$ cat config.mk
export PLATFORM = asap7
export DESIGN_NAME = tile_draw_scheduler
export DESIGN_NICKNAME = d
export VERILOG_FILES = /design/src/rtl/tile_draw_scheduler.sv
export SDC_FILE = /design/constraint.sdc
export NUM_CORES = 1
export LEC_CHECK = 0
export BUFFER_PORTS_ARGS = -buffer_cell BUFx2_ASAP7_75t_R
export CAP_MARGIN = 0
export CORE_ASPECT_RATIO = 0.9
export CORE_UTILIZATION = 40
export CORNER = WC
export DETAILED_ROUTE_END_ITERATION = 8
export PLACE_DENSITY = 0.63
export REMOVE_ABC_BUFFERS = 1
export SKIP_CTS_REPAIR_TIMING = 1
export SLEW_MARGIN = 10
export SYNTH_ARGS = -nofsm -noshare
export SYNTH_HDL_FRONTEND = slang
export SYNTH_SLANG_ARGS = --single-unit
$ cat constraint.sdc
# times in ps, capacitances in fF
create_clock -name clk -period 683 [get_ports clk]
set_input_delay 136.6 -clock clk [delete_from_list [all_inputs] [get_ports clk]]
set_output_delay 136.6 -clock clk [all_outputs]
set_load 2 [all_outputs]
$ cat src/rtl/tile_draw_scheduler.sv
// tile_draw_scheduler: walks the 4x4 board and time-shares one glyph drawer across all dirty, non-blank tiles
// Ports: clk/resetn clock and async active-low reset; start begins a pass (IDLE only);
// board/dirty_mask are latched at start; hold stalls drawing; busy/done report pass status;
// tile_index/tile_value/x_origin/y_origin describe the selected tile;
// glyph_resetn/glyph_enable drive the glyph drawer; plot is the VGA strobe.
module tile_draw_scheduler #(
  parameter int TILE_SIZE    = 30,
  parameter int ORIGIN_X     = 0,
  parameter int ORIGIN_Y     = 0,
  parameter int GLYPH_CYCLES = 121
) (
  input  logic        clk,
  input  logic        resetn,
  input  logic        start,
  input  logic [63:0] board,
  input  logic [15:0] dirty_mask,
  input  logic        hold,
  output logic        busy,
  output logic        done,
  output logic [3:0]  tile_index,
  output logic [3:0]  tile_value,
  output logic [7:0]  x_origin,
  output logic [6:0]  y_origin,
  output logic        glyph_resetn,
  output logic        glyph_enable,
  output logic        plot
);
  localparam int CW = $clog2(GLYPH_CYCLES + 1);
  localparam logic [CW-1:0] LAST = CW'(GLYPH_CYCLES - 1);
  typedef enum logic [2:0] {IDLE, SCAN, CLEAR, DRAW, FIN} state_t;
  state_t state;
  logic [63:0] board_q;
  logic [15:0] mask_q;
  logic [CW-1:0] cnt;
  logic sel;
  assign tile_value   = board_q[{tile_index, 2'b00} +: 4];
  assign sel          = mask_q[tile_index] && (tile_value != 4'd0);
  assign x_origin     = 8'(ORIGIN_X + 32'(tile_index[1:0]) * TILE_SIZE);
  assign y_origin     = 7'(ORIGIN_Y + 32'(tile_index[3:2]) * TILE_SIZE);
  assign busy         = state != IDLE;
  assign done         = state == FIN;
  assign glyph_resetn = state != CLEAR;
  // hold gates the drawer in the same cycle so no enabled cycle is lost
  assign glyph_enable = (state == DRAW) && !hold;
  assign plot         = glyph_enable;
  always_ff @(posedge clk or negedge resetn) begin
    if (!resetn) begin
      state      <= IDLE;
      board_q    <= '0;
      mask_q     <= '0;
      tile_index <= '0;
      cnt        <= '0;
    end else begin
      case (state)
        IDLE: if (start) begin
          board_q    <= board;
          mask_q     <= dirty_mask;
          tile_index <= '0;
          state      <= SCAN;
        end
        SCAN: if (sel) state <= CLEAR;
          else if (tile_index == 4'd15) state <= FIN;
          else tile_index <= tile_index + 4'd1;
        CLEAR: begin
          cnt   <= '0;
          state <= DRAW;
        end
        DRAW: if (!hold) begin
          if (cnt == LAST) begin
            state <= (tile_index == 4'd15) ? FIN : SCAN;
            if (tile_index != 4'd15) tile_index <= tile_index + 4'd1;
          end else cnt <= cnt + CW'(1);
        end
        FIN: state <= IDLE;
        default: state <= IDLE;
      endcase
    end
  end
endmodule

==> results of run 1 <==
critical path, delay by kind of cell, from the launching register on:
kind                   cells  cell delay, ps
AOI/OAI and AO/OA          2             143
buffers and inverters      2             105
DFF                        1             134
and+or+nand+nor            1              30
cells by family (layout without fill, tap and decap cells):
family | count (synthesis) | in the layout
AOI/OAI and AO/OA | 144 | 144
xor gates and xnor gates | 3 | 3
buffers and inverters | 100 | 190
DFF | 94 | 94
other | 2 | 97
and+or+nand+nor | 185 | 185
registers in the layout, indices dropped and copies added (netlist names):
signal and flops:
state 3, tile_index 4, mask_q 16, board_q 64, cnt 7
metal layers:
| metal | routed length, µm | vias to the layer above | track usage, % |
|---|---|---|---|
| M1 | - | 2001 | - |
| M2 | 632 | 2908 | 19.2 |
| M3 | 696 | 329 | 14.1 |
| M4 | 170 | 70 | 3.96 |
| M5 | 59 | 0 | 2.37 |
| M6 | 0 | 0 | 0 |
| M7 | 0 | - | 0 |
cell type report:
| type | count | area (µm²) |
|---|---|---|
| Clock buffer | 15 | 1.82 |
| Clock inverter | 1 | 0.102 |
| Fill cell | 985 | 93.6 |
| Inverter | 55 | 2.43 |
| Multi-Input combinational cell | 332 | 31.4 |
| Sequential cell | 94 | 35.6 |
| Tap cell | 94 | 2.74 |
| Tie cell | 97 | 4.24 |
| Timing Repair Buffer | 119 | 8.89 |
path summary, 6_finish.rpt:
kind / end / startpoint / slack [ps] / depth (start not counted)
max reg2reg: tile_index[3] / tile_index[1] / 52 / 8
min reg2reg: board_q[39] / board_q[39] / 102 / 2
min in group asynchronous: mask_q[0] / resetn / 84 / 1
min: mask_q[0] / dirty_mask[0] / 63 / 2
max: tile_value[3] / tile_index[1] / 35 / 5
max in group asynchronous: board_q[21] / resetn / 419 / 2
metrics by stage:
stage | std cells | setup TNS (ps) | total power [mW]
6_report | 807 | 0 | 0.685
5_1_grt | 807 | 0 | 0.715
4_1_cts | 807 | 0 | 0.688
3_5_place_dp | 791 | 0 | 0.608
2_1_floorplan | 578 | -37099 | 0.549
3_3_place_gp | 791 | 0 | 0.606
Yosys cell counts (all sizes together) (5+ instances only):
library cell,instances,share of area (%)
AND3,14,1.8
NOR2,45,5.4
AOI21,5,0.79
NAND2,51,6.1
INV,55,3.3
AO21,84,10
DFFASRHQN,94,48
AND2,46,5.5
OR4,8,1.1
BUF,45,5.4
OA211,43,6.8
OR3,15,1.8
power breakdown:
part | leakage [nW] | switching (mW) | internal (mW) | total [mW]
sequential | 219 | 0.0450 | 0.216 | 0.261
combinational | 535 | 0.163 | 0.181 | 0.344
clock | 33.6 | 0.0411 | 0.0388 | 0.0799
placed cells by master (no fill, tap or decap), types with 2 or more instances in the layout:
master,Yosys,final
NAND2x1_ASAP7_75t_R,51,51
AND3x2_ASAP7_75t_R,5,5
TIELOx1_ASAP7_75t_R,1,3
BUFx4_ASAP7_75t_R,0,10
AND4x1_ASAP7_75t_R,2,2
BUFx2_ASAP7_75t_R,36,115
NOR2x1_ASAP7_75t_R,45,45
AOI21x1_ASAP7_75t_R,5,5
AND2x2_ASAP7_75t_R,46,46
OA211x2_ASAP7_75t_R,43,43
BUFx8_ASAP7_75t_R,0,2
AO32x1_ASAP7_75t_R,2,2
BUFx5_ASAP7_75t_R,0,4
INVx1_ASAP7_75t_R,54,53
TIEHIx1_ASAP7_75t_R,1,94
OR3x1_ASAP7_75t_R,15,15
AND3x1_ASAP7_75t_R,9,9
DFFASRHQNx1_ASAP7_75t_R,94,94
OA33x2_ASAP7_75t_R,4,4
AO21x1_ASAP7_75t_R,84,84
OR2x2_ASAP7_75t_R,3,3
OAI21x1_ASAP7_75t_R,4,4
BUFx10_ASAP7_75t_R,0,2
XOR2x2_ASAP7_75t_R,2,2
INVx2_ASAP7_75t_R,1,2
OR4x1_ASAP7_75t_R,8,8
OA21x2_ASAP7_75t_R,2,2
==> implementation parameters, run 1 <==
Parameter                              Value

STA
  Fin Clk Skew    7.96 ps
  Final number of hold-violating endpoints    0
  Share of the clock period used by the worst path    94.9%
  Final critical path time including I/O delays and setup    648 ps
  Unrepaired setup endpoints after global routing    false
  Worst-margin pin slew    235 ps
  Post-Route Hold Slack    63.0 ps
  Setup slack of the critical path after layout    34.5 ps
  Max-slew violation count    0
  Worst max-slew margin expressed relative to the limit    26.6%
  Setup Viol. Count Final    0
  Maximum achievable frequency    1.54 GHz

Critical path
  Cell-by-cell listing of the critical path    INVx2 -> OA211x2 -> OA33x2 -> AND3x2 -> BUFx2
  Classification of the worst setup path    register to output port
  Maximum net fanout on the critical path    22
  Critical path arrival    512 ps
  Slowest stage cell on the critical path    DFFASRHQNx1_ASAP7_75t_R
  Data required time at the worst endpoint    546 ps
  Kind of launch point of the worst setup path    register
  Crit. End Element    output port
  Peak per-stage delay on the critical path    134 ps

Layout
  Final cell area excluding filler cells    87.3 µm²
  ANT cells    0
  Net count of the finished layout    792
  Post-route core utilization    48.2%
  Fraction of layout cells with a size suffix above 1    34.1%
  Layout area overhead    18.7%

Job
  Number of max-cap violations    0

Synthesis
  Predominant post-synthesis flop cell    DFFASRHQNx1_ASAP7_75t_R
  Number of distinct library cell variants in the gate-level netlist after synthesis    29
  Average cell area after synthesis    0.139 µm²
  Fraction of synthesized cell area in xor and xnor cells    0.655%
  #FFs+latches synth    94
  Area share of and/or/nand/nor cells after synthesis    22.4%
  Arithmetic-cell share of the synthesized area counting full adders, half adders and majority gates    0%
  Cell count after synthesis    528
  Post-synthesis cell area    73.5 µm²
  Async set-reset flop share out of synthesis    100%
  Synthesized-area fraction occupied by ao, oa, aoi and oai cells    19.6%
  Yosys warnings    1
  Portion of the post-synthesis area used by sequential elements    48.5%
  Dominant combinational cell family by area after synthesis    simple AND/OR/NAND/NOR gates

Floorplan
  Core region area    181 µm²
  Starting density of the core    40.6%
  Area of the die    242 µm²
  IO Count    112
  Chip Width    16.3 µm
  Die Ht    14.9 µm
  Rows    47

Drt
  Count of TritonRoute iterations in the first routing pass    4
  WL/cell    1.93 µm
  First DRT Iteration DRCs    154
  Number of remaining DRC errors    0
  Routed Antenna Nets    0
  Final wirelength    1560 µm
  Total via count after detailed routing    5308
  Vias per cell    6.58

Placement
  Post-DP Area    85.3 µm²
  Placement-stage worst setup slack    61.9 ps
  Buffers on Ports    108
  HPWL reported at the end of detailed placement    1140 µm
  Weighted congestion reported at the end of routability-driven placement    0.601

Outcome
  Outcome    finished clean

Power and ir drop
  Static Leak    788 nW
  Worst-case vdd ir drop    2.12 mV
  PwrDens    7850 mW/mm²

Clock tree
  CTS tree    built
  Clock Tree Buf Depth    2
  TritonCTS Buffers    9
  Clock root cell    BUFx4_ASAP7_75t_R
  Clock latency at the later pin of the worst-skew pair    97 ps
  Clk pin slew, worst setup/hold paths    42 ps
  # H-tree levels    3
  Sinks on the clock net    94

Global route
  Overall Global Routing Usage    7.99%
  Global-route wire length before repair    2490 µm
  Largest net degree at the start of global routing    69
  Number of global-route vias before repair    5019
  GR Overflow Total    0

Hold path
  Path class of the lowest-slack min-delay path    primary input to register
Power figures use the tool's default switching activity.
==> inputs of run 2 (changes only) <==
--- a/config.mk
+++ b/config.mk
@@ -11,7 +11,7 @@
 export CORE_UTILIZATION = 40
 export CORNER = WC
 export DETAILED_ROUTE_END_ITERATION = 8
-export PLACE_DENSITY = 0.63
+export PLACE_DENSITY = 0.66
 export REMOVE_ABC_BUFFERS = 1
 export SKIP_CTS_REPAIR_TIMING = 1
 export SLEW_MARGIN = 10
==> constraint.sdc (replaced) <==
# times in ps, capacitances in fF
create_clock -name clk -period 582 [get_ports clk]
set_input_delay 116.4 -clock clk [delete_from_list [all_inputs] [get_ports clk]]
set_output_delay 116.4 -clock clk [all_outputs]
set_load 0.5 [all_outputs]
==> implementation parameters, run 2 (synthesis results as in run 1) <==
Parameter                              Value

Outcome
  Outcome    finished with violations (was finished clean)
  Violated checks    negative setup slack

Critical path
  Number of buffers and inverters on the critical path    3 (was 2)
  Data required time at the worst endpoint    466 ps (was 546 ps)
  Maximum net fanout on the critical path    15 (was 22)
  Family with the most delay on the worst path    compound AO/OA/AOI/OAI gates (unchanged)
  Peak per-stage delay on the critical path    105 ps (was 134 ps)
  Worst reg2reg path startpoint    tile_index[0] (was tile_index[1])
  Classification of the worst setup path    register to output port (unchanged)
  Start point of the critical path    tile_index[0] (was tile_index[1])
  Critical path arrival    470 ps (was 512 ps)
  Slowest stage cell on the critical path    DFFASRHQNx1_ASAP7_75t_R (unchanged)
  Crit. End Element    output port (unchanged)
  Kind of launch point of the worst setup path    register (unchanged)
  Cell-by-cell listing of the critical path    BUFx6f -> BUFx12f -> NAND2x1 -> OA211x2 -> OA33x2 -> AND3x2 -> BUFx2 (was INVx2 -> OA211x2 -> OA33x2 -> AND3x2 -> BUFx2)

Placement
  Post-DP Area    85.9 µm² (was 85.3 µm²)
  Weighted congestion reported at the end of routability-driven placement    0.586 (was 0.601)
  HPWL reported at the end of detailed placement    1180 µm (was 1140 µm)
  Buffers on Ports    108 (unchanged)

Layout
  ANT cells    0 (unchanged)
  Final cell area excluding filler cells    88.5 µm² (was 87.3 µm²)
  Most common cell after layout, fill and taps aside    BUFx2_ASAP7_75t_R (unchanged)
  Net count of the finished layout    800 (was 792)
  Top register by number of flip-flops    board_q (unchanged)
  Flip-flop count of the largest register, all copies and words added    64 (unchanged)
  Fill cells    996 (was 985)
  Layout area overhead    20.4% (was 18.7%)
  Top flop regs    board_q (64), mask_q (16), cnt (7) (unchanged)
  Fraction of layout cells with a size suffix above 1    34.7% (was 34.1%)
  Top library cells by usage in the layout, fill and taps aside    115 x BUFx2_ASAP7_75t_R, 94 x DFFASRHQNx1_ASAP7_75t_R, 94 x TIEHIx1_ASAP7_75t_R (unchanged)

Power and ir drop
  Total power    0.807 mW (was 0.685 mW)
  Static Leak    813 nW (was 788 nW)
  PwrDens    9130 mW/mm² (was 7850 mW/mm²)
  Worst-case vdd ir drop    2.52 mV (was 2.12 mV)

Clock tree
  Clock Tree Buf Depth    2 (unchanged)
  # H-tree levels    3 (unchanged)
  Clock root cell    BUFx4_ASAP7_75t_R (unchanged)
  TritonCTS Buffers    9 (unchanged)
  Clk pin slew, worst setup/hold paths    41 ps (was 42 ps)
  Clock latency at the later pin of the worst-skew pair    97 ps (about the same)
  Sinks on the clock net    94 (unchanged)
  CTS tree    built (unchanged)

Drt
  Routed Antenna Nets    0 (unchanged)
  Vias per cell    6.62 (was 6.58)
  Wire length on M3    716 µm (was 696 µm)
  Number of remaining DRC errors    0 (unchanged)
  Wire length the detailed router placed on M2    641 µm (was 632 µm)
  Total M4 wirelength after detailed routing    195 µm (was 170 µm)
  Final wirelength    1610 µm (was 1560 µm)
  WL/cell    1.98 µm (was 1.93 µm)
  Total via count after detailed routing    5386 (was 5308)
  First DRT Iteration DRCs    142 (was 154)
  Count of TritonRoute iterations in the first routing pass    4 (unchanged)

STA
  Maximum achievable frequency    1.70 GHz
  Worst max-slew margin expressed relative to the limit    25.6% (was 26.6%)
  Final number of hold-violating endpoints    0 (unchanged)
  Unrepaired setup endpoints after global routing    true (was false)
  Aggregate negative setup slack    -14.6 ps (was 0 ps)
  Fin Clk Skew    7.45 ps (was 7.96 ps)
  Worst-margin pin slew    238 ps (was 235 ps)
  Max-slew violation count    0 (unchanged)
  Share of the clock period used by the worst path    101%
  Final critical path time including I/O delays and setup    587 ps
  Setup Viol. Count Final    4 (was 0)
  Setup slack of the critical path after layout    -4.74 ps (was 34.5 ps)
  Post-Route Hold Slack    42.9 ps (was 63.0 ps)

Hold path
  Path class of the lowest-slack min-delay path    primary input to register (unchanged)
  Worst hold start    board[16] (was dirty_mask[0])

Floorplan
  Core region area    181 µm² (unchanged)
  Starting density of the core    40.6% (unchanged)
  Rows    47 (unchanged)
  Chip Width    16.3 µm (unchanged)
  Area of the die    242 µm² (unchanged)
  IO Count    112 (unchanged)
  Die Ht    14.9 µm (unchanged)

Job
  Number of max-cap violations    0 (unchanged)

Global route
  GR Overflow Total    0 (unchanged)
  Global-route wire length before repair    2520 µm (was 2490 µm)
  Number of global-route vias before repair    5098 (was 5019)
  Overall Global Routing Usage    8.09% (was 7.99%)
  Largest net degree at the start of global routing    58 (was 69)
-- run 2: report_power, final --
part / internal (mW) / switching, mW
clock: 0.0401 / 0.0486
combinational: 0.229 / 0.186
sequential: 0.253 / 0.0505
-- run 2: layout make-up --
class	count	area [µm²]	share of cell area, %
Tie cell	97	4.24	4.80
Inverter	55	2.43	2.75
Multi-Input combinational cell	332	31.4	35.5
Clock buffer	13	1.57	1.78
Timing Repair Buffer	127	10.3	11.6
Tap cell	94	2.74	3.10
Sequential cell	94	35.6	40.3
Clock inverter	2	0.160	0.181
-- run 2: worst paths after layout --
kind / end / slack (ps) / cells after the start
max reg2reg: tile_index[3] / 16 / 10
max: tile_value[2] / -5 / 7
min: board_q[16] / 43 / 2
min in group asynchronous: mask_q[14] / 55 / 1
min reg2reg: board_q[63] / 101 / 2
max in group asynchronous: board_q[63] / 374 / 2
-- run 2: metal layers --
metal	vias to the layer above	share of wire (%)	track usage, %
M7	-	0	0
M6	0	0	0
M5	0	3.5	2.22
M4	55	12	3.90
M3	327	44	14.4
M2	2988	40	19.5
M1	2016	-	-
-- run 2: worst register-to-register path, stage delays in order (launching register included) --
cell and delay [ps]:
DFFASRHQNx1_ASAP7_75t_R 105, BUFx6f_ASAP7_75t_R 42, BUFx12f_ASAP7_75t_R 33, NAND2x1_ASAP7_75t_R 17, OA211x2_ASAP7_75t_R 54, OA33x2_ASAP7_75t_R 62, AND3x2_ASAP7_75t_R 31, OR4x1_ASAP7_75t_R 63
AO21x1_ASAP7_75t_R 53, OR3x1_ASAP7_75t_R 57, AOI21x1_ASAP7_75t_R 20
-- run 2: through the flow --
stage	setup WS [ps]	utilization, %	std cells
5_1_grt	-21.8	48.9	814
3_5_place_dp	10.9	47.5	796
6_report	-4.74	48.9	814
4_1_cts	-22.5	48.5	811
3_3_place_gp	19.7	47.5	796
2_1_floorplan	-730	-	578
